This run uses the IHP SG13G2 PDK with a modified .lib file. The gates' delay, capacitance and power values were changed, so the results differ from those of the original IHP SG13G2. The other PDK files (.lef, .gds, wire RC) are unchanged.

==> src/rtl/replay_seq_ctrl.sv <==
`default_nettype none
// ============================================================================
//  Module      : replay_seq_ctrl
//  Description : DLL replay-buffer sequencer. Assigns sequence numbers, handles
//                ACK/NAK DLLPs and the replay timer, and re-issues unacked TLPs.
//                Optional statistics counters are enabled by REPLAY_STATS_EN.
//  Revision    : 1.0  initial release
// ============================================================================
module replay_seq_ctrl #(
   parameter int SEQ_W      = 12,
   parameter int DEPTH      = 16,
   parameter int TIMER_W    = 16,
   parameter int TIMEOUT    = 1000,
   parameter int MAX_REPLAY = 3,
   localparam int IDX_W     = $clog2(DEPTH)
) (
   input  logic             clk,
   input  logic             rst,
   input  logic             tlp_valid,
   output logic             tlp_ready,
   output logic [SEQ_W-1:0] tlp_seq,
   input  logic             busy_n,
   output logic             buf_wr,
   output logic [IDX_W-1:0] buf_wr_idx,
   output logic             buf_rd,
   output logic [IDX_W-1:0] buf_rd_idx,
   output logic [SEQ_W-1:0] replay_seq,
   input  logic [1:0]       ack_nack,
   input  logic [SEQ_W-1:0] ack_seq,
   input  logic             retrain_done,
   output logic             replay_active,
   output logic             retrain_req,
   output logic             dllp_err
`ifdef REPLAY_STATS_EN
   ,
   output logic [15:0]      nak_cnt,
   output logic [15:0]      timeout_cnt,
   output logic [15:0]      replay_cnt
`endif
);

   localparam int RN_W = $clog2(MAX_REPLAY + 2);

   localparam logic [1:0] ST_NORMAL  = 2'd0;
   localparam logic [1:0] ST_REPLAY  = 2'd1;
   localparam logic [1:0] ST_RETRAIN = 2'd2;

   localparam logic [SEQ_W-1:0]   SEQ_ONE   = SEQ_W'(1);
   localparam logic [SEQ_W-1:0]   DEPTH_S   = SEQ_W'(DEPTH);
   localparam logic [TIMER_W-1:0] TIMER_ONE = TIMER_W'(1);
   localparam logic [TIMER_W-1:0] TMO_LAST  = TIMER_W'(TIMEOUT - 1);
   localparam logic [RN_W-1:0]    RN_ONE    = RN_W'(1);
   localparam logic [RN_W-1:0]    RN_MAX    = RN_W'(MAX_REPLAY);

   logic [SEQ_W-1:0]   nts_q, nts_d;
   logic [SEQ_W-1:0]   as_q, as_d;
   logic [SEQ_W-1:0]   rp_q, rp_d;
   logic [TIMER_W-1:0] timer_q, timer_d;
   logic [RN_W-1:0]    replay_num_q, replay_num_d;
   logic [1:0]         state_q, state_d;
   logic               retrain_req_q, retrain_req_d;
   logic               dllp_err_q, dllp_err_d;

   logic [SEQ_W-1:0]   w_out;
   logic [SEQ_W-1:0]   w_out_new;
   logic [SEQ_W-1:0]   w_dist;
   logic [SEQ_W-1:0]   w_rp_adv;
   logic [RN_W-1:0]    w_rn_base;
   logic               w_accept;
   logic               w_is_ack;
   logic               w_is_nak;
   logic               w_is_dllp;
   logic               w_dup;
   logic               w_upd;
   logic               w_nak_seen;
   logic               w_timeout;
   logic               w_trigger;
   logic               w_rd_fire;
   logic               w_rd_last;

   // Outstanding count: AS is the last acked sequence, so the window is (AS, NTS).
   assign w_out      = nts_q - as_q - SEQ_ONE;

   assign tlp_ready  = (state_q == ST_NORMAL) & busy_n & (w_out < DEPTH_S);
   assign w_accept   = tlp_valid & tlp_ready;
   assign buf_wr     = w_accept;
   assign buf_wr_idx = nts_q[IDX_W-1:0];
   assign tlp_seq    = nts_q;

   assign w_is_ack   = (ack_nack == 2'b01);
   assign w_is_nak   = (ack_nack == 2'b10);
   assign w_is_dllp  = w_is_ack | w_is_nak;
   assign w_dist     = ack_seq - as_q;
   assign w_dup      = w_is_dllp & (w_dist == '0);
   assign w_upd      = w_is_dllp & (w_dist != '0) & (w_dist <= w_out);
   assign w_nak_seen = w_is_nak & (w_upd | w_dup);
   assign dllp_err_d = w_is_dllp & (w_dist != '0) & (w_dist > w_out);

   assign nts_d      = w_accept ? (nts_q + SEQ_ONE) : nts_q;
   assign as_d       = w_upd ? ack_seq : as_q;
   assign w_out_new  = nts_d - as_d - SEQ_ONE;

   assign w_rd_fire  = (state_q == ST_REPLAY) & busy_n;
   assign w_rd_last  = w_rd_fire & (rp_q == (nts_q - SEQ_ONE));
   assign buf_rd     = w_rd_fire;
   assign buf_rd_idx = rp_q[IDX_W-1:0];
   assign replay_seq = rp_q;

   assign w_timeout  = (state_q == ST_NORMAL) & (timer_q == TMO_LAST) & (w_out != '0);

   // A valid ACK in the timeout cycle suppresses the replay.
   assign w_trigger  = (state_q == ST_NORMAL) & (w_out_new != '0) &
                       (w_nak_seen | (w_timeout & ~(w_is_ack & w_upd)));

   assign w_rn_base  = w_upd ? '0 : replay_num_q;
   assign w_rp_adv   = w_rd_fire ? (rp_q + SEQ_ONE) : rp_q;

   always_comb begin
      state_d       = state_q;
      rp_d          = w_rp_adv;
      replay_num_d  = w_rn_base;
      retrain_req_d = 1'b0;
      timer_d       = '0;
      case (state_q)
         ST_NORMAL: begin
            if (w_trigger) begin
               if (w_rn_base == RN_MAX) begin
                  replay_num_d  = '0;
                  retrain_req_d = 1'b1;
                  state_d       = ST_RETRAIN;
               end else begin
                  replay_num_d  = w_rn_base + RN_ONE;
                  state_d       = ST_REPLAY;
                  rp_d          = as_d + SEQ_ONE;
               end
            end else if ((w_out_new != '0) && !w_upd) begin
               timer_d = timer_q + TIMER_ONE;
            end
         end
         ST_REPLAY: begin
            // An ACK that reaches the replay pointer skips the already-acked slots.
            if (w_upd && (w_dist >= (w_rp_adv - as_q))) begin
               rp_d = as_d + SEQ_ONE;
            end
            if ((w_out_new == '0) || w_rd_last) begin
               state_d = ST_NORMAL;
            end
         end
         ST_RETRAIN: begin
            if (retrain_done) begin
               if (w_out_new == '0) begin
                  state_d = ST_NORMAL;
               end else begin
                  state_d = ST_REPLAY;
                  rp_d    = as_d + SEQ_ONE;
               end
            end
         end
         default: begin
            state_d = ST_NORMAL;
         end
      endcase
   end

   always_ff @(posedge clk) begin
      if (rst) begin
         nts_q         <= '0;
         as_q          <= '1;
         rp_q          <= '0;
         timer_q       <= '0;
         replay_num_q  <= '0;
         state_q       <= ST_NORMAL;
         retrain_req_q <= 1'b0;
         dllp_err_q    <= 1'b0;
      end else begin
         nts_q         <= nts_d;
         as_q          <= as_d;
         rp_q          <= rp_d;
         timer_q       <= timer_d;
         replay_num_q  <= replay_num_d;
         state_q       <= state_d;
         retrain_req_q <= retrain_req_d;
         dllp_err_q    <= dllp_err_d;
      end
   end

   assign replay_active = (state_q != ST_NORMAL);
   assign retrain_req   = retrain_req_q;
   assign dllp_err      = dllp_err_q;

`ifdef REPLAY_STATS_EN
   logic [15:0] nak_cnt_q, nak_cnt_d;
   logic [15:0] timeout_cnt_q, timeout_cnt_d;
   logic [15:0] replay_cnt_q, replay_cnt_d;
   logic        w_enter_replay;

   assign w_enter_replay = (state_d == ST_REPLAY) & (state_q != ST_REPLAY);

   always_comb begin
      nak_cnt_d     = nak_cnt_q;
      timeout_cnt_d = timeout_cnt_q;
      replay_cnt_d  = replay_cnt_q;
      if (w_nak_seen && (nak_cnt_q != 16'hFFFF)) begin
         nak_cnt_d = nak_cnt_q + 16'd1;
      end
      if (w_timeout && (timeout_cnt_q != 16'hFFFF)) begin
         timeout_cnt_d = timeout_cnt_q + 16'd1;
      end
      if (w_enter_replay && (replay_cnt_q != 16'hFFFF)) begin
         replay_cnt_d = replay_cnt_q + 16'd1;
      end
   end

   always_ff @(posedge clk) begin
      if (rst) begin
         nak_cnt_q     <= '0;
         timeout_cnt_q <= '0;
         replay_cnt_q  <= '0;
      end else begin
         nak_cnt_q     <= nak_cnt_d;
         timeout_cnt_q <= timeout_cnt_d;
         replay_cnt_q  <= replay_cnt_d;
      end
   end

   assign nak_cnt     = nak_cnt_q;
   assign timeout_cnt = timeout_cnt_q;
   assign replay_cnt  = replay_cnt_q;
`endif

endmodule
`default_nettype wire

==> config.mk <==
export PLATFORM = ihp-sg13g2
export DESIGN_NAME = replay_seq_ctrl
export DESIGN_NICKNAME = d
export VERILOG_FILES = /design/src/rtl/replay_seq_ctrl.sv
export SDC_FILE = /design/constraint.sdc
export NUM_CORES = 1
export LEC_CHECK = 0
export BUFFER_PORTS_ARGS = -buffer_cell sg13g2_buf_2
export CORE_MARGIN = 20
export CORE_UTILIZATION = 45
export CTS_CLUSTER_SIZE = 6
export DETAILED_ROUTE_END_ITERATION = 6
export GPL_ROUTABILITY_DRIVEN = 0
export LIB_FILES = /design/modified/sg13g2_stdcell_typ_1p20V_25C.lib
export PLACE_DENSITY = 0.68
export SYNTH_ARGS = -nofsm -noshare
export SYNTH_HDL_FRONTEND = slang
export SYNTH_SLANG_ARGS = --single-unit
==> constraint.sdc <==
create_clock -name clk -period 8.3 [get_ports clk]
set_input_delay 1.245 -clock clk [delete_from_list [all_inputs] [get_ports clk]]
set_output_delay 1.245 -clock clk [all_outputs]
set_load 0.03 [all_outputs]
==> ihp-sg13g2_excerpts/config.mk <==
# From ihp-sg13g2/config.mk (excerpt)
# A value set with ?= is a default, which the design's own settings replace.
export DONT_USE_CELLS += \
sg13g2_lgcp_1 \
sg13g2_sighold \
sg13g2_slgcp_1 \
sg13g2_dfrbp_2
export IO_PLACER_V ?= Metal2
export IO_PLACER_H ?= Metal3
export CORE_MARGIN ?= 17.5
export PLACE_DENSITY ?= 0.65
export MIN_ROUTING_LAYER    ?= Metal2
export MAX_ROUTING_LAYER    ?= Metal5
==> ihp-sg13g2_excerpts/tech.lef <==
# From ihp-sg13g2/lef/sg13g2_tech.lef (excerpt)
LAYER Metal2
  TYPE ROUTING ;
  DIRECTION VERTICAL ;
  PITCH 0.48 ;
  WIDTH 0.20 ;
END Metal2
LAYER Metal3
  TYPE ROUTING ;
  DIRECTION HORIZONTAL ;
  PITCH 0.42 ;
  WIDTH 0.20 ;
END Metal3
LAYER Metal4
  TYPE ROUTING ;
  DIRECTION VERTICAL ;
  PITCH 0.48 ;
  WIDTH 0.20 ;
END Metal4
LAYER Metal5
  TYPE ROUTING ;
  DIRECTION HORIZONTAL ;
  PITCH 0.42 ;
  WIDTH 0.20 ;
END Metal5
# From ihp-sg13g2/lef/sg13g2_stdcell.lef (excerpt)
SITE CoreSite
  CLASS CORE ;
  SIZE 0.48 BY 3.78 ;
END CoreSite
==> ihp-sg13g2_excerpts/setRC.tcl <==
# From ihp-sg13g2/setRC.tcl (excerpt)
# kohm/um and pF/um, for estimates until the routed wires are extracted.
set_layer_rc -layer Metal2 -resistance 2.53519E-03 -capacitance 1.69121E-04
set_layer_rc -layer Metal3 -resistance 1.54329E-03 -capacitance 1.82832E-04
set_layer_rc -layer Metal4 -resistance 6.31424E-04 -capacitance 1.66454E-04
set_layer_rc -layer Metal5 -resistance 6.84051E-04 -capacitance 8.57431E-05
set_wire_rc -signal -resistance 2.07259E-03 -capacitance 1.73072E-04
set_wire_rc -clock -resistance 2.48603E-03 -capacitance 1.44812E-04
==> ihp-sg13g2_excerpts/modified/cells.lib <==
/* modified .lib: these are not the original PDK's values */
/* Excerpt of the modified library that the flow read. Cells: for some kinds of gate, the type with
   the most total area after synthesis of the first run. Some cells of the worst setup path after
   layout of the first run are included. Delay tables are given for some arcs of that path, cut to
   the rows and columns near its slews and loads. Of an arc's conditions, only those that set its
   delay on the path are kept. The other tables are samples, cut to their first index points. Other
   cells, attributes and tables are omitted. */
/* /design/modified/sg13g2_stdcell_typ_1p20V_25C.lib (modified) */
library (sg13g2_stdcell_typ_1p20V_25C) {
  delay_model : table_lookup;
  capacitive_load_unit (1,pf);
  leakage_power_unit : "1pW";
  time_unit : "1ns";
  voltage_unit : "1V";
  nom_voltage : 1.2;
  power_lut_template (POWER_7x7ds1) {
    variable_1 : input_transition_time;
    variable_2 : total_output_net_capacitance;
  }
  lu_table_template (TIMING_DELAY_7x7ds1) {
    variable_1 : input_net_transition;
    variable_2 : total_output_net_capacitance;
  }
  power_lut_template (passive_POWER_7x1ds1) {
    variable_1 : input_transition_time;
  }
  cell (sg13g2_a21oi_1) {
    area : 9.072;
    cell_leakage_power : 143.096;
    pin (Y) {
      direction : "output";
      function : "!((A1*A2)+B1)";
    }
    pin (A1) {
      direction : "input";
      capacitance : 0.00283308;
      rise_capacitance : 0.00280676;
      fall_capacitance : 0.0028594;
    }
    pin (A2) {
      direction : "input";
      capacitance : 0.00286652;
      rise_capacitance : 0.00291007;
      fall_capacitance : 0.00282297;
    }
    pin (B1) {
      direction : "input";
      capacitance : 0.00270559;
      rise_capacitance : 0.00277187;
      fall_capacitance : 0.00263932;
    }
  }
  cell (sg13g2_a221oi_1) {
    area : 14.5152;
    pin (Y) {
      direction : "output";
      function : "!((A1*A2)+(B1*B2)+C1)";
      timing () {
        related_pin : "C1";
        timing_sense : negative_unate;
        timing_type : combinational;
        when : "(!A1 * !A2 * B1 * !B2)";
        cell_fall (TIMING_DELAY_7x7ds1) {
          index_1 ("0.0186, 0.0966, 0.174");
          index_2 ("0.001, 0.0234");
          values ( \
            "0.0327159, 0.0996568", \
            "0.0653201, 0.160215", \
            "0.082931, 0.205851" \
          );
        }
      }
    }
    pin (A1) {
      direction : "input";
      capacitance : 0.00278856;
      rise_capacitance : 0.00276477;
      fall_capacitance : 0.00281234;
    }
    pin (A2) {
      direction : "input";
      capacitance : 0.00282232;
      rise_capacitance : 0.00286771;
      fall_capacitance : 0.00277694;
    }
    pin (B1) {
      direction : "input";
      capacitance : 0.00274906;
      rise_capacitance : 0.00274124;
      fall_capacitance : 0.00275688;
    }
    pin (B2) {
      direction : "input";
      capacitance : 0.00283935;
      rise_capacitance : 0.00290013;
      fall_capacitance : 0.00277858;
    }
    pin (C1) {
      direction : "input";
      capacitance : 0.00268455;
      rise_capacitance : 0.00275737;
      fall_capacitance : 0.00261172;
    }
  }
  cell (sg13g2_and2_1) {
    area : 9.072;
    cell_leakage_power : 96.327;
    pin (X) {
      direction : "output";
      function : "(A*B)";
    }
    pin (A) {
      direction : "input";
      capacitance : 0.00261884;
      rise_capacitance : 0.0026207;
      fall_capacitance : 0.00261696;
    }
    pin (B) {
      direction : "input";
      capacitance : 0.0026122;
      rise_capacitance : 0.00266718;
      fall_capacitance : 0.00255722;
    }
  }
  cell (sg13g2_and4_2) {
    area : 16.3296;
    pin (X) {
      direction : "output";
      function : "(A*B*C*D)";
      timing () {
        related_pin : "A";
        timing_sense : positive_unate;
        timing_type : combinational;
        cell_fall (TIMING_DELAY_7x7ds1) {
          index_1 ("0.174, 0.3294");
          index_2 ("0.001, 0.0468, 0.078");
          values ( \
            "0.139878, 0.207716, 0.242747", \
            "0.179218, 0.251987, 0.287146" \
          );
        }
      }
    }
    pin (A) {
      direction : "input";
      capacitance : 0.00244488;
      rise_capacitance : 0.0024359;
      fall_capacitance : 0.00245387;
    }
    pin (B) {
      direction : "input";
      capacitance : 0.00256736;
      rise_capacitance : 0.00260767;
      fall_capacitance : 0.00252705;
    }
    pin (C) {
      direction : "input";
      capacitance : 0.0025651;
      rise_capacitance : 0.00261495;
      fall_capacitance : 0.00251525;
    }
    pin (D) {
      direction : "input";
      capacitance : 0.00257201;
      rise_capacitance : 0.00263156;
      fall_capacitance : 0.00251247;
    }
  }
  cell (sg13g2_buf_2) {
    area : 9.072;
    pin (X) {
      direction : "output";
      function : "A";
      timing () {
        related_pin : "A";
        timing_sense : positive_unate;
        timing_type : combinational;
        cell_fall (TIMING_DELAY_7x7ds1) {
          index_1 ("0.0186, 0.0966, 0.174");
          index_2 ("0.001, 0.0468, 0.078");
          values ( \
            "0.0579953, 0.11644, 0.149821", \
            "0.0924623, 0.152142, 0.185603", \
            "0.115123, 0.176612, 0.210219" \
          );
        }
      }
    }
    pin (A) {
      direction : "input";
      capacitance : 0.00280261;
      rise_capacitance : 0.00284941;
      fall_capacitance : 0.00275581;
    }
  }
  cell (sg13g2_buf_4) {
    area : 14.5152;
    cell_leakage_power : 320.486;
    pin (X) {
      direction : "output";
      function : "A";
    }
    pin (A) {
      direction : "input";
      capacitance : 0.0039613;
      rise_capacitance : 0.00412934;
      fall_capacitance : 0.00379327;
    }
  }
  cell (sg13g2_dfrbpq_1) {
    area : 48.9888;
    cell_leakage_power : 413.518;
    pin (Q) {
      direction : "output";
      function : "IQ";
      timing () {
        related_pin : "CLK";
        timing_sense : non_unate;
        timing_type : rising_edge;
        cell_rise (TIMING_DELAY_7x7ds1) {
          index_1 ("0.0186, 0.0966");
          index_2 ("0.001, 0.0234, 0.039");
          values ( \
            "0.196953, 0.279161, 0.333739", \
            "0.244293, 0.327225, 0.381949" \
          );
        }
      }
    }
    pin (CLK) {
      direction : "input";
      capacitance : 0.00288047;
      rise_capacitance : 0.00308812;
      fall_capacitance : 0.0026382;
      internal_power () {
        rise_power (passive_POWER_7x1ds1) {
          index_1 ("0.0186, 0.0966, 0.174");
          values ( \
            "0.0124829, 0.0120464, 0.0120762" \
          );
        }
      }
    }
    pin (D) {
      direction : "input";
      capacitance : 0.0014764;
      rise_capacitance : 0.00146591;
      fall_capacitance : 0.00148691;
    }
    pin (RESET_B) {
      direction : "input";
      capacitance : 0.00529013;
      rise_capacitance : 0.00530045;
      fall_capacitance : 0.00528152;
    }
    ff (IQ,IQN) {
      clear : "RESET_B'";
      clocked_on : "CLK";
      next_state : "D";
    }
  }
  cell (sg13g2_inv_1) {
    area : 5.4432;
    cell_leakage_power : 63.0032;
    pin (Y) {
      direction : "output";
      function : "!(A)";
      timing () {
        related_pin : "A";
        timing_sense : negative_unate;
        timing_type : combinational;
        cell_rise (TIMING_DELAY_7x7ds1) {
          index_1 ("0.0186, 0.0966");
          index_2 ("0.001, 0.0234");
          values ( \
            "0.0183026, 0.0755582", \
            "0.0354517, 0.113367" \
          );
        }
      }
    }
    pin (A) {
      direction : "input";
      capacitance : 0.00278143;
      rise_capacitance : 0.00283162;
      fall_capacitance : 0.00273124;
    }
  }
  cell (sg13g2_mux2_1) {
    area : 18.144;
    cell_leakage_power : 169.974;
    pin (X) {
      direction : "output";
      function : "(!S*A0)+(S*A1)";
      timing () {
        related_pin : "S";
        timing_sense : positive_unate;
        timing_type : combinational;
        when : "(!A0 * A1)";
        cell_fall (TIMING_DELAY_7x7ds1) {
          index_1 ("0.0966, 0.174, 0.3294");
          index_2 ("0.001, 0.0234");
          values ( \
            "0.119299, 0.176145", \
            "0.138192, 0.196194", \
            "0.167202, 0.228112" \
          );
        }
      }
      timing () {
        related_pin : "S";
        timing_sense : negative_unate;
        timing_type : combinational;
        when : "(A0 * !A1)";
        cell_fall (TIMING_DELAY_7x7ds1) {
          index_1 ("0.0186, 0.0966, 0.174, 0.3294");
          index_2 ("0.001, 0.0234");
          values ( \
            "0.119202, 0.176028", \
            "0.147913, 0.204677", \
            "0.166209, 0.222872", \
            "0.192453, 0.249196" \
          );
        }
      }
    }
    pin (A0) {
      direction : "input";
      capacitance : 0.00336447;
      rise_capacitance : 0.00341584;
      fall_capacitance : 0.00331308;
    }
    pin (A1) {
      direction : "input";
      capacitance : 0.00349038;
      rise_capacitance : 0.00354155;
      fall_capacitance : 0.00343921;
    }
    pin (S) {
      direction : "input";
      capacitance : 0.00611088;
      rise_capacitance : 0.00616687;
      fall_capacitance : 0.00605488;
    }
  }
  cell (sg13g2_nand2_1) {
    area : 7.2576;
    cell_leakage_power : 48.7474;
    pin (Y) {
      direction : "output";
      function : "!(A*B)";
    }
    pin (A) {
      direction : "input";
      capacitance : 0.00352083;
      rise_capacitance : 0.00357172;
      fall_capacitance : 0.00346995;
    }
    pin (B) {
      direction : "input";
      capacitance : 0.00363331;
      rise_capacitance : 0.00377716;
      fall_capacitance : 0.00348944;
    }
  }
  cell (sg13g2_nand2b_2) {
    area : 14.5152;
    pin (Y) {
      direction : "output";
      function : "!(!A_N*B)";
      timing () {
        related_pin : "A_N";
        timing_sense : positive_unate;
        timing_type : combinational;
        cell_fall (TIMING_DELAY_7x7ds1) {
          index_1 ("0.0186, 0.0966");
          index_2 ("0.001, 0.0468");
          values ( \
            "0.0808451, 0.180704", \
            "0.117492, 0.217566" \
          );
        }
      }
    }
    pin (A_N) {
      direction : "input";
      capacitance : 0.00268361;
      rise_capacitance : 0.00272315;
      fall_capacitance : 0.00264408;
    }
    pin (B) {
      direction : "input";
      capacitance : 0.00685111;
      rise_capacitance : 0.00696422;
      fall_capacitance : 0.00673799;
    }
  }
  cell (sg13g2_nor2_1) {
    area : 7.2576;
    cell_leakage_power : 72.9727;
    pin (Y) {
      direction : "output";
      function : "!(A+B)";
      internal_power () {
        related_pin : "B";
        rise_power (POWER_7x7ds1) {
          index_1 ("0.0186, 0.0966");
          index_2 ("0.001, 0.0234, 0.039");
          values ( \
            "0.00246908, 0.0029309, 0.00293367", \
            "0.00237688, 0.00265092, 0.00269018" \
          );
        }
      }
    }
    pin (A) {
      direction : "input";
      capacitance : 0.00285824;
      rise_capacitance : 0.00283145;
      fall_capacitance : 0.00288503;
    }
    pin (B) {
      direction : "input";
      capacitance : 0.00274392;
      rise_capacitance : 0.0028132;
      fall_capacitance : 0.00267462;
    }
  }
  cell (sg13g2_nor2_2) {
    area : 10.8864;
    pin (Y) {
      direction : "output";
      function : "!(A+B)";
      timing () {
        related_pin : "B";
        timing_sense : negative_unate;
        timing_type : combinational;
        cell_rise (TIMING_DELAY_7x7ds1) {
          index_1 ("0.0186, 0.0966");
          index_2 ("0.001, 0.0234");
          values ( \
            "0.0490762, 0.156921", \
            "0.0815041, 0.210522" \
          );
        }
      }
    }
    pin (A) {
      direction : "input";
      capacitance : 0.00545512;
      rise_capacitance : 0.00541214;
      fall_capacitance : 0.0054981;
    }
    pin (B) {
      direction : "input";
      capacitance : 0.00526806;
      rise_capacitance : 0.00540605;
      fall_capacitance : 0.00513006;
    }
  }
  cell (sg13g2_o21ai_1) {
    area : 9.072;
    cell_leakage_power : 143.103;
    pin (Y) {
      direction : "output";
      function : "!((A1+A2)*B1)";
      timing () {
        related_pin : "A1";
        timing_sense : negative_unate;
        timing_type : combinational;
        cell_fall (TIMING_DELAY_7x7ds1) {
          index_1 ("0.174, 0.3294");
          index_2 ("0.0234, 0.039, 0.0648");
          values ( \
            "0.321825, 0.427523, 0.596078", \
            "0.397096, 0.514724, 0.693588" \
          );
        }
      }
    }
    pin (A1) {
      direction : "input";
      capacitance : 0.00451788;
      rise_capacitance : 0.004642;
      fall_capacitance : 0.00439375;
    }
    pin (A2) {
      direction : "input";
      capacitance : 0.0044764;
      rise_capacitance : 0.0047269;
      fall_capacitance : 0.0042259;
    }
    pin (B1) {
      direction : "input";
      capacitance : 0.0043009;
      rise_capacitance : 0.00442149;
      fall_capacitance : 0.00418032;
    }
  }
  cell (sg13g2_or2_1) {
    area : 9.072;
    cell_leakage_power : 93.0649;
    pin (X) {
      direction : "output";
      function : "(A+B)";
      timing () {
        related_pin : "A";
        timing_sense : positive_unate;
        timing_type : combinational;
        cell_rise (TIMING_DELAY_7x7ds1) {
          index_1 ("0.0186, 0.0966, 0.174");
          index_2 ("0.001, 0.0234");
          values ( \
            "0.0569304, 0.123564", \
            "0.0944657, 0.161628", \
            "0.118672, 0.186713" \
          );
        }
      }
    }
    pin (A) {
      direction : "input";
      capacitance : 0.00227125;
      rise_capacitance : 0.00226256;
      fall_capacitance : 0.00227993;
    }
    pin (B) {
      direction : "input";
      capacitance : 0.00211335;
      rise_capacitance : 0.00216104;
      fall_capacitance : 0.00206565;
    }
  }
  cell (sg13g2_tiehi) {
    area : 7.2576;
    cell_leakage_power : 52.8402;
    pin (L_HI) {
      direction : "output";
      function : "1";
    }
  }
  cell (sg13g2_xnor2_1) {
    area : 14.5152;
    cell_leakage_power : 218.139;
    pin (Y) {
      direction : "output";
      function : "!(A^B)";
      timing () {
        related_pin : "A";
        timing_sense : non_unate;
        timing_type : combinational;
        cell_fall (TIMING_DELAY_7x7ds1) {
          index_1 ("0.174, 0.3294, 0.6408, 1.263");
          index_2 ("0.001, 0.0234, 0.039");
          values ( \
            "0.13144, 0.290998, 0.383907", \
            "0.16698, 0.363287, 0.466826", \
            "0.213223, 0.476726, 0.602936", \
            "0.2694, 0.644138, 0.808516" \
          );
        }
      }
      internal_power () {
        related_pin : "B";
        rise_power (POWER_7x7ds1) {
          index_1 ("0.0186, 0.0966, 0.174");
          index_2 ("0.001, 0.0234, 0.039");
          values ( \
            "0.0105797, 0.0105357, 0.0102957", \
            "0.0101312, 0.0103409, 0.01029", \
            "0.0101387, 0.0103594, 0.0102863" \
          );
        }
      }
    }
    pin (A) {
      direction : "input";
      capacitance : 0.00601532;
      rise_capacitance : 0.00605083;
      fall_capacitance : 0.0059798;
    }
    pin (B) {
      direction : "input";
      capacitance : 0.00544449;
      rise_capacitance : 0.00546728;
      fall_capacitance : 0.0054217;
    }
  }
}
(results with the modified .lib)
== Word level (Yosys, flattened, before mapping) ==
Index checks and enable logic that the tools add are counted.
Operators by class
  add/subtract/negate cells: 12
  order comparisons: 4
  eq/ne operators: 10
  mux-type cells: 20
  bitwise operators: 23
  reductions and logical operators: 14
Operators by type and width (count)
  12-bit 2-to-1 mux: 8
  12-bit subtractor: 4
  12-bit by 1-bit adder with 12-bit output, second input constant: 3
  12-bit one-hot mux with 3 select lines: 1
  12-bit nonzero test: 3
  12-bit by 1-bit subtractor with 12-bit output, second input constant: 3
  12-bit logical NOT: 2
  16-bit by 1-bit adder with 16-bit output, second input constant: 1
  1-bit AND: 16
  16-bit by 10-bit equality test with 1-bit output, second input constant: 1
  12-bit equality test: 1
  12-bit greater-or-equal comparator: 1
  12-bit greater-than comparator: 1
  12-bit less-or-equal comparator: 1
  12-bit by 5-bit less-than comparator with 1-bit output, second input constant: 1
  3-bit 2-to-1 mux: 4
  2-bit 2-to-1 mux: 4
  2-bit one-hot mux with 3 select lines: 1
  2-bit by 1-bit equality test with 1-bit output, second input constant: 2
  2-bit equality test, second input constant: 2
  2-bit inequality test, second input constant: 2
  1-bit inverter: 4
  4-bit OR reduction: 1
  3-bit by 1-bit adder with 3-bit output, second input constant: 1
  other kinds (11): 15
Storage, ports and cells
  register bits: 59
  bits of input ports: 19
  output and inout port bits: 38
  logic and storage cells: 91

== Logic depth before layout (Yosys ltp) ==
Gate-level depths: netlist of the first run.
  word-level depth: 13
  gate-level depth with buffers: 30
  depth with buffers taken out: 21

== Worst setup path after synthesis of the first run ==
OpenSTA, ideal clock, no wires.
  path type: input to register
  start point: input ack_seq[0]
  end point: register rp_q[5], in the netlist replay_seq[5]
  setup time: 0.162 ns
  data arrival time: 5.875 ns
  required time: 8.138 ns
  setup slack: 2.263 ns
  stages: 25
  buffers on the path: 4
  cells stage by stage: buf_16 > nand2b_2 > a221oi_1 > a21o_1 > buf_4 > a21oi_1 > nor4_1 > xnor2_1 > a221oi_1 > nand2_1 > a221oi_1 > nor4_2 > nor4_1 > nor2_2 > nor4_1 > nor3_2 > and4_2 > a221oi_1 > a221oi_1 > nor4_2 > buf_8 > o21ai_1 > buf_4 > mux2_1 > nor2_2
Between the ends
  cells in the longest elaborated chain, start to end: 12
  elaborated cells between the ends (all ways): 31
  those cells by class: add/sub: 4; order compare: 2; eq/ne: 1; mux: 8; bitwise: 11; reduce/logical: 5
RTL lines
  start, declared: line 29  | input logic [SEQ_W-1:0] ack_seq,
  parallel branches: the longest is 11 deep, another holds 12-bit subtractor
  12-bit one-hot mux with 3 select lines *: line 124  | case (state_q)
  end signal, assigned: line 178  | rp_q <= rp_d;
  end, declared: line 57  | logic [SEQ_W-1:0] rp_q, rp_d;
Mark *: on every way between the ends.
A chain may end at the register's enable or synchronous reset.

== Final worst setup path of the first run ==
Same ends and word-level chain as after synthesis.

== Cells and area after synthesis of the first run, for the excerpt's cell types ==
Instances and area
  dfrbpq_1: count 59, area 2890.3 µm²
  xnor2_1: count 82, area 1190.2 µm²
  nor2_1: count 110, area 798.3 µm²
  o21ai_1: count 88, area 798.3 µm²
  mux2_1: count 42, area 762.0 µm²
  nand2_1: count 90, area 653.2 µm²
  a21oi_1: count 61, area 553.4 µm²
  a221oi_1: count 32, area 464.5 µm²
  buf_4: count 26, area 377.4 µm²
  inv_1: count 49, area 266.7 µm²
  and2_1: count 26, area 235.9 µm²
  or2_1: count 25, area 226.8 µm²
  nor2_2: count 16, area 174.2 µm²
  buf_2: count 11, area 99.8 µm²
  and4_2: count 4, area 65.3 µm²
  nand2b_2: count 2, area 29.0 µm²
  tiehi: count 1, area 7.3 µm²
  types not in the excerpt (26): count 421, area 4644.1 µm²
  all cells: count 1145, area 14236.8 µm²

== Worst setup path after layout of the first run, arc by arc ==
Loads are pin plus wire capacitance. Wire resistance can move a delay away from a plain table lookup.
Launch
  path type: input to register
  arrival at the input port: 1.2450 ns
Arcs
  buf_2: arc A -> X, edges fall -> fall, input wire delay 0.0001 ns, input transition 0.0002 ns, output load 0.0411 pF, cell delay 0.0998 ns
  nand2b_2: arc A_N -> Y, edges fall -> fall, input wire delay 0.0008 ns, input transition 0.0714 ns, output load 0.0202 pF, cell delay 0.1474 ns
  a221oi_1: arc B2 -> Y, edges fall -> rise, input wire delay 0.0002 ns, input transition 0.0806 ns, output load 0.0099 pF, cell delay 0.2731 ns
  a21o_1: arc A2 -> X, edges rise -> rise, input wire delay 0.0000 ns, input transition 0.2509 ns, output load 0.0308 pF, cell delay 0.3301 ns
  a21oi_1: arc A2 -> Y, edges rise -> fall, input wire delay 0.0007 ns, input transition 0.1751 ns, output load 0.0079 pF, cell delay 0.1656 ns
  nor4_1: arc A -> Y, edges fall -> rise, input wire delay 0.0001 ns, input transition 0.1606 ns, output load 0.0119 pF, cell delay 0.4519 ns
  xnor2_1: arc A -> Y, edges rise -> fall, input wire delay 0.0002 ns, input transition 0.4064 ns, output load 0.0180 pF, cell delay 0.3402 ns
  a221oi_1: arc B2 -> Y, edges fall -> rise, input wire delay 0.0002 ns, input transition 0.2459 ns, output load 0.0132 pF, cell delay 0.3775 ns
  nand2_1: arc B -> Y, edges rise -> fall, input wire delay 0.0001 ns, input transition 0.3211 ns, output load 0.0032 pF, cell delay 0.1025 ns
  a221oi_1: arc A2 -> Y, edges fall -> rise, input wire delay 0.0000 ns, input transition 0.0642 ns, output load 0.0227 pF, cell delay 0.4296 ns
  nor4_2: arc A -> Y, edges rise -> fall, input wire delay 0.0005 ns, input transition 0.4389 ns, output load 0.0122 pF, cell delay 0.2484 ns
  nor3_1: arc C -> Y, edges fall -> rise, input wire delay 0.0001 ns, input transition 0.1739 ns, output load 0.0030 pF, cell delay 0.1831 ns
  buf_1: arc A -> X, edges rise -> rise, input wire delay 0.0000 ns, input transition 0.1620 ns, output load 0.0477 pF, cell delay 0.2228 ns
  mux2_1: arc S -> X, edges rise -> fall, input wire delay 0.0004 ns, input transition 0.1892 ns, output load 0.0219 pF, cell delay 0.2214 ns
  a221oi_1: arc A2 -> Y, edges fall -> rise, input wire delay 0.0002 ns, input transition 0.0806 ns, output load 0.0312 pF, cell delay 0.5356 ns
  o21ai_1: arc A2 -> Y, edges rise -> fall, input wire delay 0.0009 ns, input transition 0.5769 ns, output load 0.0084 pF, cell delay 0.2620 ns
  and4_2: arc A -> X, edges fall -> fall, input wire delay 0.0001 ns, input transition 0.1990 ns, output load 0.0100 pF, cell delay 0.1596 ns
  a221oi_1: arc B1 -> Y, edges fall -> rise, input wire delay 0.0001 ns, input transition 0.0366 ns, output load 0.0047 pF, cell delay 0.1754 ns
  a221oi_1: arc C1 -> Y, edges rise -> fall, input wire delay 0.0000 ns, input transition 0.1671 ns, output load 0.0108 pF, cell delay 0.1337 ns
  nor4_2: arc B -> Y, edges fall -> rise, input wire delay 0.0002 ns, input transition 0.1642 ns, output load 0.0171 pF, cell delay 0.3869 ns
  o21ai_1: arc A1 -> Y, edges rise -> fall, input wire delay 0.0003 ns, input transition 0.3233 ns, output load 0.0284 pF, cell delay 0.4312 ns
  buf_1: arc A -> X, edges fall -> fall, input wire delay 0.0003 ns, input transition 0.3265 ns, output load 0.0570 pF, cell delay 0.2547 ns
  mux2_1: arc S -> X, edges fall -> fall, input wire delay 0.0008 ns, input transition 0.1732 ns, output load 0.0058 pF, cell delay 0.1504 ns
  nor2_2: arc B -> Y, edges fall -> rise, input wire delay 0.0000 ns, input transition 0.0474 ns, output load 0.0029 pF, cell delay 0.0707 ns
At the end point
  data arrival time: 7.4053 ns
  required time: 8.4229 ns
  setup slack: 1.0176 ns

(results with the modified .lib)
==> impl_metrics.tcl, run 1 <==
set metrics [dict create \
    sw_frac_of_total_pct 19.0 \
    via_per_inst 6.69 \
    ir_drop_v 0.00220 \
    r2r_setup_slack_ps 1430 \
    firstDrtPassIters 4 \
    finalClockSkew_ps 6.27 \
    insertion_delay_ps 290 \
    route.metal4.wl_microns 1650 \
    ant_nets 0 \
    power.density_mw_per_mm2 59.9 \
    finalHoldViolations 0 \
    cp_max_fo 8 \
    ys.flop_type "dfrbpq_1" \
    critPathLaunch "ack_seq[0]" \
    tightest_slew_ps 815 \
    n_antenna_cell 0 \
    path_cells "buf_2, nand2b_2, a221oi_1, a21o_1, a21oi_1, nor4_1, xnor2_1, a221oi_1, nand2_1, a221oi_1, nor4_2, nor3_1, buf_1, mux2_1, a221oi_1, o21ai_1, and4_2, a221oi_1, a221oi_1, nor4_2, o21ai_1, buf_1, mux2_1, nor2_2" \
    route.detailed.wl_per_inst_microns 26.5 \
    slowest_stage "a221oi_1" \
    hold_buffers 0 \
    cts_tree "built" \
    grtUsagemetal4_pct 0.120 \
    hold_path_depth 2 \
    wl_metal3_microns 14600 \
    p_int_uw 742 \
    route.vias.total 8311 \
    grt_max_degree 17 \
    die_height_microns 218 \
    use_metal2_pct 23.3 \
    io_pins 57 \
    end_kind "flip-flop" \
    clk_root_buffer_cell "buf_8" \
    initial_core_util_pct 46.1 \
    required_ps 8420 \
    syn_area_sq_mm 0.0142 \
    syn_avg_cell_area_sq_um 12.4 \
    whs_endpoint "replay_num_q[2]" \
    cts_max_level 4 \
    pwr-share-clk_pct 44.1 \
    critical_path_class "in2reg" \
    drive_above_1_share_pct 9.81 \
    violations "max-fanout violations" \
    cts_setup_buffers 0 \
    ys_seq_area_share_pct 20.3 \
    drv_fanout 1 \
    r2r_end "replay_seq[5]" \
    nFillCells 1902 \
    rr_worst_depth 22 \
    finalSetupViolCount 0 \
    initialDrtViolationCount 492 \
    cap_violations 0 \
    drc 0 \
    final_nets 1259 \
    hp-start "replay_num_q[2]" \
    clk_path_buf_depth 2 \
    ys_types 43 \
    core_sq_mm 0.0309 \
    min_period_over_period_pct 87.7 \
    grt-ovfl-total 0 \
    p_leak_nw 945 \
    fp-row-count 46 \
    io_buffers 56 \
    min_path_type "reg2reg" \
    worstPathArrival_ps 7410 \
    ctsResizeCount 0 \
    fmax_ghz 0.137 \
    fin_crit_ps 7280 \
    cts_buffers 17 \
    cp-start-kind "input port" \
    pwr-share-comb_pct 9.0 \
    grt_pass1_wl_microns 51500 \
    syn_inst 1145 \
    tns_ps 0 \
    wirelength_microns 33000 \
    switchingPower_uw 174 \
    tapCellCount 0 \
    detailedPlacementHpwl_microns 27000 \
    grtUsagemetal3_pct 14.3 \
    area_delta_synth_final_pct 7.49 \
    path_clk_slew_ps 30 \
    total_power_uw 916 \
    slew_viol_final 0 \
    ys_ff_latch 59 \
    dieWidth_microns 218 \
    outcome "finished, violations left" \
    clock-sinks 59 \
    rr_startpoint "tlp_seq[5]" \
    wl_metal2_microns 16700 \
    busiest_layer "Metal2" \
    sequentialPowerShare_pct 46.9 \
    first_global_vias 7941 \
    rsz0062_at_grt "no" \
    slew_headroom_pct 67.5 \
    crit_top_cell "a221oi_1" \
    dieArea_sq_mm 0.0475 \
    yosys_warnings 1 \
    max_stage_delay_ps 540 \
    antenna_found_initial 0 \
    grt_usage_pct 9.18 \
]
## worst max path at each step
stage | endpoint | slack (ps) | cells past startpoint
after floorplan | replay_seq[5] | 2260 | 25
after global placement | replay_seq[5] | 1090 | 23
after detailed placement | replay_seq[5] | 870 | 24
after CTS | replay_seq[5] | 1140 | 24
after global routing | replay_seq[7] | 470 | 24
final | replay_seq[5] | 1020 | 24
## per-layer routing
| metal | vias up | share of wire, % |
|---|---|---|
| Metal4 | 6 | 5.0 |
| Metal2 | 3823 | 51 |
| Metal5 | - | 0.079 |
| Metal1 | 4155 | - |
| Metal3 | 327 | 44 |
## cells in the mapped netlist (27+ instances only)
cell | n | area (sq um)
nand4_1 | 27 | 294
buf_1 | 51 | 370
nor3_1 | 48 | 435
nand2b_1 | 32 | 290
nor2_1 | 110 | 798
dfrbpq_1 | 59 | 2890
mux2_1 | 42 | 762
o21ai_1 | 88 | 798
a21oi_1 | 61 | 553
xor2_1 | 30 | 435
xnor2_1 | 82 | 1190
nand2_1 | 90 | 653
nand3_1 | 48 | 435
a221oi_1 | 32 | 464
inv_1 | 49 | 267
nor2b_1 | 32 | 290
## worst max-delay path, delay by kind of cell
family	cells	cell delay, ps
mux	2	370
simple gates	8	1750
compound gates	10	3120
buf+inv	3	570
xor+xnor	1	340
## cell type report
type                       instances  area (sq um)  share of cell area [%]
multi-input combinational        937          9970                    65.2
inverter                          51           281                    1.84
tie                               59           428                    2.80
timing repair buffer             115           936                    6.12
clock buffer                      22           795                    5.19
sequential                        59          2890                    18.9
## kinds of logic after synthesis
group | Yosys count | share of synthesized area, %
multiplexers | 43 | 5.49
buffers and inverters | 148 | 9.60
other | 1 | 0.0510
XOR/XNOR | 112 | 11.4
AO/OA/AOI/OAI | 229 | 16.8
AND/OR/NAND/NOR | 553 | 36.3
flip-flops | 59 | 20.3
## cells in the final DEF, fill, tap and decap left out, types with 3 or more instances in the layout
master and instances:
or2_1 25, nand3b_1 14, and4_1 8, a21oi_2 3, mux2_1 42, buf_2 61
xnor2_1 82, nand4_1 27, nor2_2 16, dfrbpq_1 59, a22oi_1 21, tiehi 59
nand2b_1 32, nor4_2 5, inv_1 49, or4_1 7, nor3_1 48, nor4_1 21
and3_1 10, buf_16 16, buf_1 59, xor2_1 30, o21ai_1 88, a221oi_1 32
nor2_1 110, nor3_2 6, and2_1 26, nand2_1 90, and4_2 4, nor2b_1 32
or3_1 17, nand3_1 48, a21o_1 24, a21oi_1 61
## power by group through the flow
stage          registers, mW  logic (mW)  clock network (mW)
4_1_cts                0.429      0.0816               0.408
2_1_floorplan          0.433      0.0662                   0
5_1_grt                0.430      0.0902               0.421
3_3_place_gp           0.433      0.0807                   0
3_5_place_dp           0.433      0.0812                   0
6_report               0.430      0.0824               0.405
## through the flow
step	cell area, sq um	hold WS, ps	utilization [%]	instances	setup slack [ps]
after CTS	15300	374	49.6	1243	1140
after global routing	15300	403	49.6	1243	471
after floorplan	14700	328	-	1203	2260
after global placement	14500	343	47.0	1221	1090
final	15300	369	49.6	1243	1020
after detailed placement	14500	363	47.0	1221	866
## state kept, by name, summed over array words and instances (netlist names)
register / cells
dllp_err: 1
tlp_seq: 12
replay_num_q: 3
retrain_req: 1
replay_seq: 12
as_q: 12
state_q: 2
timer_q: 16
Note: power is estimated with default switching activity, not from simulation.
==> run 2: changes to the inputs <==
--- a/config.mk
+++ b/config.mk
@@ -12,7 +12,7 @@
 export DETAILED_ROUTE_END_ITERATION = 6
 export GPL_ROUTABILITY_DRIVEN = 0
 export LIB_FILES = /design/modified/sg13g2_stdcell_typ_1p20V_25C.lib
-export PLACE_DENSITY = 0.68
+export PLACE_DENSITY = 0.7
 export SYNTH_ARGS = -nofsm -noshare
 export SYNTH_HDL_FRONTEND = slang
 export SYNTH_SLANG_ARGS = --single-unit
==> constraint.sdc (replaced) <==
create_clock -name clk -period 6.4 [get_ports clk]
set_input_delay 0.96 -clock clk [delete_from_list [all_inputs] [get_ports clk]]
set_output_delay 0.96 -clock clk [all_outputs]
set_load 0.03 [all_outputs]
(results with the modified .lib)
==> impl_metrics.tcl, run 2 (synthesized netlist as in run 1, its figures left out) <==
set metrics [dict create \
    tapCellCount 0 \
    tns_ps 0 \
    end_kind "flip-flop" \
    sw_frac_of_total_pct 18.7 \
    largest_reg_flops 16 \
    insertion_delay_ps 290 \
    wl_metal2_microns 16800 \
    core_sq_mm 0.0309 \
    worstPathArrival_ps 6100 \
    finalClockSkew_ps 3.51 \
    drc 0 \
    drive_above_1_share_pct 11.0 \
    min_period_over_period_pct 93.4 \
    drv_fanout 1 \
    antenna_found_initial 0 \
    cts_max_level 4 \
    cap_violations 0 \
    fin_crit_ps 5970 \
    critical_path_class "in2reg" \
    pwr-share-clk_pct 43.8 \
    largest-register "timer_q" \
    slew_viol_final 0 \
    power.density_mw_per_mm2 75.7 \
    io_buffers 56 \
    placed_cells 1247 \
    tightest_slew_ps 539 \
    first_global_vias 7916 \
    final_cell_mix "nor2_1, nand2_1, buf_1, o21ai_1, xnor2_1" \
    grt_max_degree 17 \
    slew_headroom_pct 78.5 \
    initial_core_util_pct 46.1 \
    wl_metal3_microns 14300 \
    detailedPlacementHpwl_microns 27500 \
    sequentialPowerShare_pct 46.9 \
    route.detailed.wl_per_inst_microns 26.2 \
    hold_buffers 0 \
    outcome "finished, violations left" \
    cp-start-kind "input port" \
    n_antenna_cell 0 \
    path_clk_slew_ps 30 \
    cts_buffers 17 \
    via_per_inst 6.61 \
    min_path_type "reg2reg" \
    final_area_sq_mm 0.0157 \
    cts_tree "built" \
    area_delta_synth_final_pct 10.2 \
    final_common_cell "nor2_1" \
    initialDrtViolationCount 660 \
    io_pins 57 \
    fp-row-count 46 \
    dieArea_sq_mm 0.0475 \
    final_nets 1302 \
    finalSetupViolCount 0 \
    switchingPower_uw 222 \
    dieWidth_microns 218 \
    grt_usage_pct 9.23 \
    stdcell_count 1286 \
    p_leak_nw 925 \
    clk_path_buf_depth 2 \
    die_height_microns 218 \
    fmax_ghz 0.167 \
    violations "max-fanout violations" \
    total_power_mw 1.19 \
    cp_max_fo 8 \
    firstDrtPassIters 5 \
    finalHoldViolations 0 \
    place_area_sq_mm 0.0147 \
    ant_nets 0 \
    nFillCells 1883 \
    route.vias.total 8497 \
    pwr-share-comb_pct 9.3 \
    grt-ovfl-total 0 \
    route.metal4.wl_microns 2610 \
    wirelength_microns 33600 \
    clk_root_buffer_cell "buf_8" \
    grt_pass1_wl_microns 51600 \
    ir_drop_v 0.00386 \
    required_ps 6520 \
    p_int_uw 964 \
    dr.max_layer_used "Metal4" \
    clock-sinks 59 \
]
## run 2: cell types whose count changed in the layout (fill, tap and decap cells not counted), sizes merged
cell / previous run / this run
buf: 137 / 180
## run 2: power groups by stage
stage	Clock [mW]	Sequential, mW	Combinational (mW)
after floorplan	0	0.562	0.0859
after global placement	0	0.562	0.104
after detailed placement	0	0.562	0.106
after CTS	0.527	0.557	0.107
after global routing	0.546	0.557	0.120
final	0.520	0.557	0.110
## run 2: worst paths after layout
| check | startpoint | to | slack, ps | cells past startpoint |
|---|---|---|---|---|
| hold / removal | replay_num_q[2] | replay_num_q[2] | 360 | 2 |
| setup / recovery | ack_seq[0] | timer_q[2] | 430 | 26 |
| hold reg to reg | replay_num_q[2] | replay_num_q[2] | 360 | 2 |
| setup reg to reg | as_q[5] | timer_q[2] | 510 | 26 |
## run 2: layout make-up
| type | instances | area [sq um] | share of cell area, % |
|---|---|---|---|
| Timing Repair Buffer | 158 | 1270 | 8.09 |
| Inverter | 51 | 281 | 1.79 |
| Sequential cell | 59 | 2890 | 18.4 |
| Multi-Input combinational cell | 937 | 10000 | 63.9 |
| Clock buffer | 22 | 795 | 5.06 |
| Tie cell | 59 | 428 | 2.73 |
## run 2: worst max-delay path, cell delays in order
cell and delay [ps]:
buf_2 70, nand2b_2 130, a221oi_1 300, a21o_1 280
a21oi_1 170, nor4_2 380, xnor2_1 220, a221oi_1 330
nand4_1 170, o21ai_1 230, nor4_2 230, nor3_2 280
buf_1 270, buf_1 210, o21ai_1 170, buf_2 120
xnor2_1 150, mux2_1 160, nand4_1 160, nand2b_1 130
nor4_2 220, buf_2 140, buf_1 170, or4_1 170
buf_1 160, nor2_1 110
## run 2: per-layer routing
metal | vias to the layer above | GRT usage (%)
Metal4 | 0 | 0.648
Metal5 | - | 0
Metal2 | 3814 | 23.5
Metal3 | 425 | 13.9
Metal1 | 4258 | -
## run 2: repair_timing
action                                  4_1_cts  5_1_grt
setup buffers                                 0       17
pin swaps                                     0       12
endpoints found under the setup margin       23       34
gates resized for setup                       1        6
## run 2: metrics by stage
| step | setup slack [ps] | hold slack, ps | utilization (%) |
|---|---|---|---|
| after floorplan | 648 | 328 | - |
| after global placement | -207 | 347 | 47.6 |
| after detailed placement | -322 | 350 | 47.6 |
| after CTS | 26.6 | 359 | 50.2 |
| after global routing | -6.89 | 396 | 50.8 |
| final | 426 | 356 | 50.8 |
==> run 3: changes to the inputs <==
--- a/config.mk
+++ b/config.mk
@@ -6,13 +6,14 @@
 export NUM_CORES = 1
 export LEC_CHECK = 0
 export BUFFER_PORTS_ARGS = -buffer_cell sg13g2_buf_2
+export CAP_MARGIN = 40
 export CORE_MARGIN = 20
-export CORE_UTILIZATION = 45
+export CORE_UTILIZATION = 35
 export CTS_CLUSTER_SIZE = 6
 export DETAILED_ROUTE_END_ITERATION = 6
 export GPL_ROUTABILITY_DRIVEN = 0
 export LIB_FILES = /design/modified/sg13g2_stdcell_typ_1p20V_25C.lib
-export PLACE_DENSITY = 0.7
+export PLACE_DENSITY = 0.58
 export SYNTH_ARGS = -nofsm -noshare
 export SYNTH_HDL_FRONTEND = slang
 export SYNTH_SLANG_ARGS = --single-unit
(results with the modified .lib)
==> impl_metrics.tcl, run 3 (synthesized netlist as in run 1, its figures left out) <==
set metrics [dict create \
    firstDrtPassIters 5 \
    drc 0 \
    outcome "finished, violations left" \
    p_leak_nw 1400 \
    drv_fanout 1 \
    hold_path_depth 2 \
    cts_max_level 4 \
    critPathLaunch "busy_n" \
    dieArea_sq_mm 0.0584 \
    io_buffers 56 \
    largest-register "timer_q" \
    path_clk_slew_ps 30 \
    cts_tree "built" \
    grt_pass1_wl_microns 53200 \
    wirelength_microns 35400 \
    via_per_inst 6.46 \
    min_path_type "reg2reg" \
    first_global_vias 7884 \
    clk_root_buffer_cell "buf_8" \
    route.vias.total 8341 \
    ant_nets 0 \
    n_antenna_cell 0 \
    io_pins 57 \
    finalSetupViolCount 0 \
    detailedPlacementHpwl_microns 28900 \
    rr_startpoint "as_q[5]" \
    tns_ps 0 \
    end_kind "flip-flop" \
    tightest_slew_ps 827 \
    route.detailed.wl_per_inst_microns 27.5 \
    grt_max_degree 17 \
    area_delta_synth_final_pct 10.6 \
    core_sq_mm 0.0395 \
    final_cell_mix "nor2_1, buf_1, nand2_1, o21ai_1, xnor2_1" \
    slew_viol_final 0 \
    finalClockSkew_ps 16.4 \
    insertion_delay_ps 300 \
    cp_max_fo 6 \
    violations "max-fanout violations" \
    worstPathArrival_ps 6210 \
    finalHoldViolations 0 \
    dieWidth_microns 242 \
    clk_path_buf_depth 2 \
    drive_above_1_share_pct 10.8 \
    power.density_mw_per_mm2 76.1 \
    ir_drop_v 0.00274 \
    tapCellCount 0 \
    cp-start-kind "input port" \
    initial_core_util_pct 36.0 \
    initialDrtViolationCount 475 \
    die_height_microns 242 \
    cts_buffers 17 \
    final_nets 1307 \
    final_area_sq_mm 0.0157 \
    hp-start "replay_num_q[2]" \
    place_area_sq_mm 0.0147 \
    nFillCells 2612 \
    grt-ovfl-total 0 \
    required_ps 6540 \
    grt_usage_pct 7.93 \
    rsz0062_at_grt "yes" \
    rr_worst_depth 26 \
    cap_violations 0 \
    antenna_found_initial 0 \
    fin_crit_ps 6070 \
    min_period_over_period_pct 94.9 \
    fmax_ghz 0.165 \
    clock-sinks 59 \
    largest_reg_flops 16 \
    critical_path_class "in2reg" \
    fp-row-count 52 \
    final_common_cell "nor2_1" \
    slew_headroom_pct 67.0 \
]
run 3: changes by cell type in the layout (fill, tap and decap cells not counted):
| cell | before | now |
|---|---|---|
| buf_1 | 90 | 99 |
| buf_2 | 73 | 69 |
| nor3_1 | 46 | 45 |
| nor3_2 | 8 | 9 |
| nor4_1 | 18 | 17 |
| nor4_2 | 8 | 9 |
run 3: routing by layer:
metal / GRT usage, % / vias up / wire length, microns / share of wire, %
Metal5: 0 / - / 13 / 0.037
Metal1: - / 4257 / - / -
Metal2: 19.8 / 3847 / 18600 / 52
Metal4: 0.105 / 4 / 1290 / 3.6
Metal3: 12.6 / 233 / 15600 / 44
run 3: worst max-delay path: stages:
cell and delay [ps]:
buf_2 80, nand3b_1 190, nor4_1 320, buf_1 160, xnor2_1 400, and2_1 220
or3_1 110, a22oi_1 90, nor4_2 500, a21oi_1 280, nor3_1 330, o21ai_1 270
a21oi_1 200, nand2b_1 150, xnor2_1 250, a221oi_1 190, nor3_1 250, a21oi_1 110
o21ai_1 410, nand2_1 120, o21ai_1 170, buf_1 220, mux2_1 170, nor2_2 70
run 3: layout make-up:
| class | instances | area, sq um | share of cell area (%) |
|---|---|---|---|
| tie cells | 59 | 428 | 2.72 |
| flip-flops and latches | 59 | 2890 | 18.4 |
| inverters | 51 | 281 | 1.79 |
| repair buffers | 163 | 1300 | 8.25 |
| multi-input cells | 937 | 10000 | 63.8 |
| clock buffers | 22 | 795 | 5.05 |
run 3: worst paths after layout:
path / to / slack, ps
setup / recovery: replay_seq[7] / 330
hold / removal: replay_num_q[2] / 360
setup reg to reg: replay_seq[7] / 550
hold reg to reg: replay_num_q[2] / 360
run 3: per-stage QoR:
stage          util [%]  setup WS (ps)  std cells  hold WS [ps]  power, mW
2_1_floorplan         -            648       1203           328      0.648
3_3_place_gp       37.2          -49.7       1249           345      0.669
3_5_place_dp       37.2           -191       1249           350      0.669
4_1_cts            39.2           82.8       1271           360       1.20
5_1_grt            39.8          -23.3       1291           373       1.24
6_report           39.8            329       1291           356       1.20
run 3: power by group:
part / internal, mW / switching [mW]
Sequential: 0.555 / 0.00131
Combinational: 0.0436 / 0.0683
Clock: 0.365 / 0.163
Total: 0.964 / 0.233
run 3: what timing repair did:
item,in CTS,in global routing
hold buffers,0,0
setup buffers,0,20
endpoints found under the setup margin,0,33
resized for setup,0,9
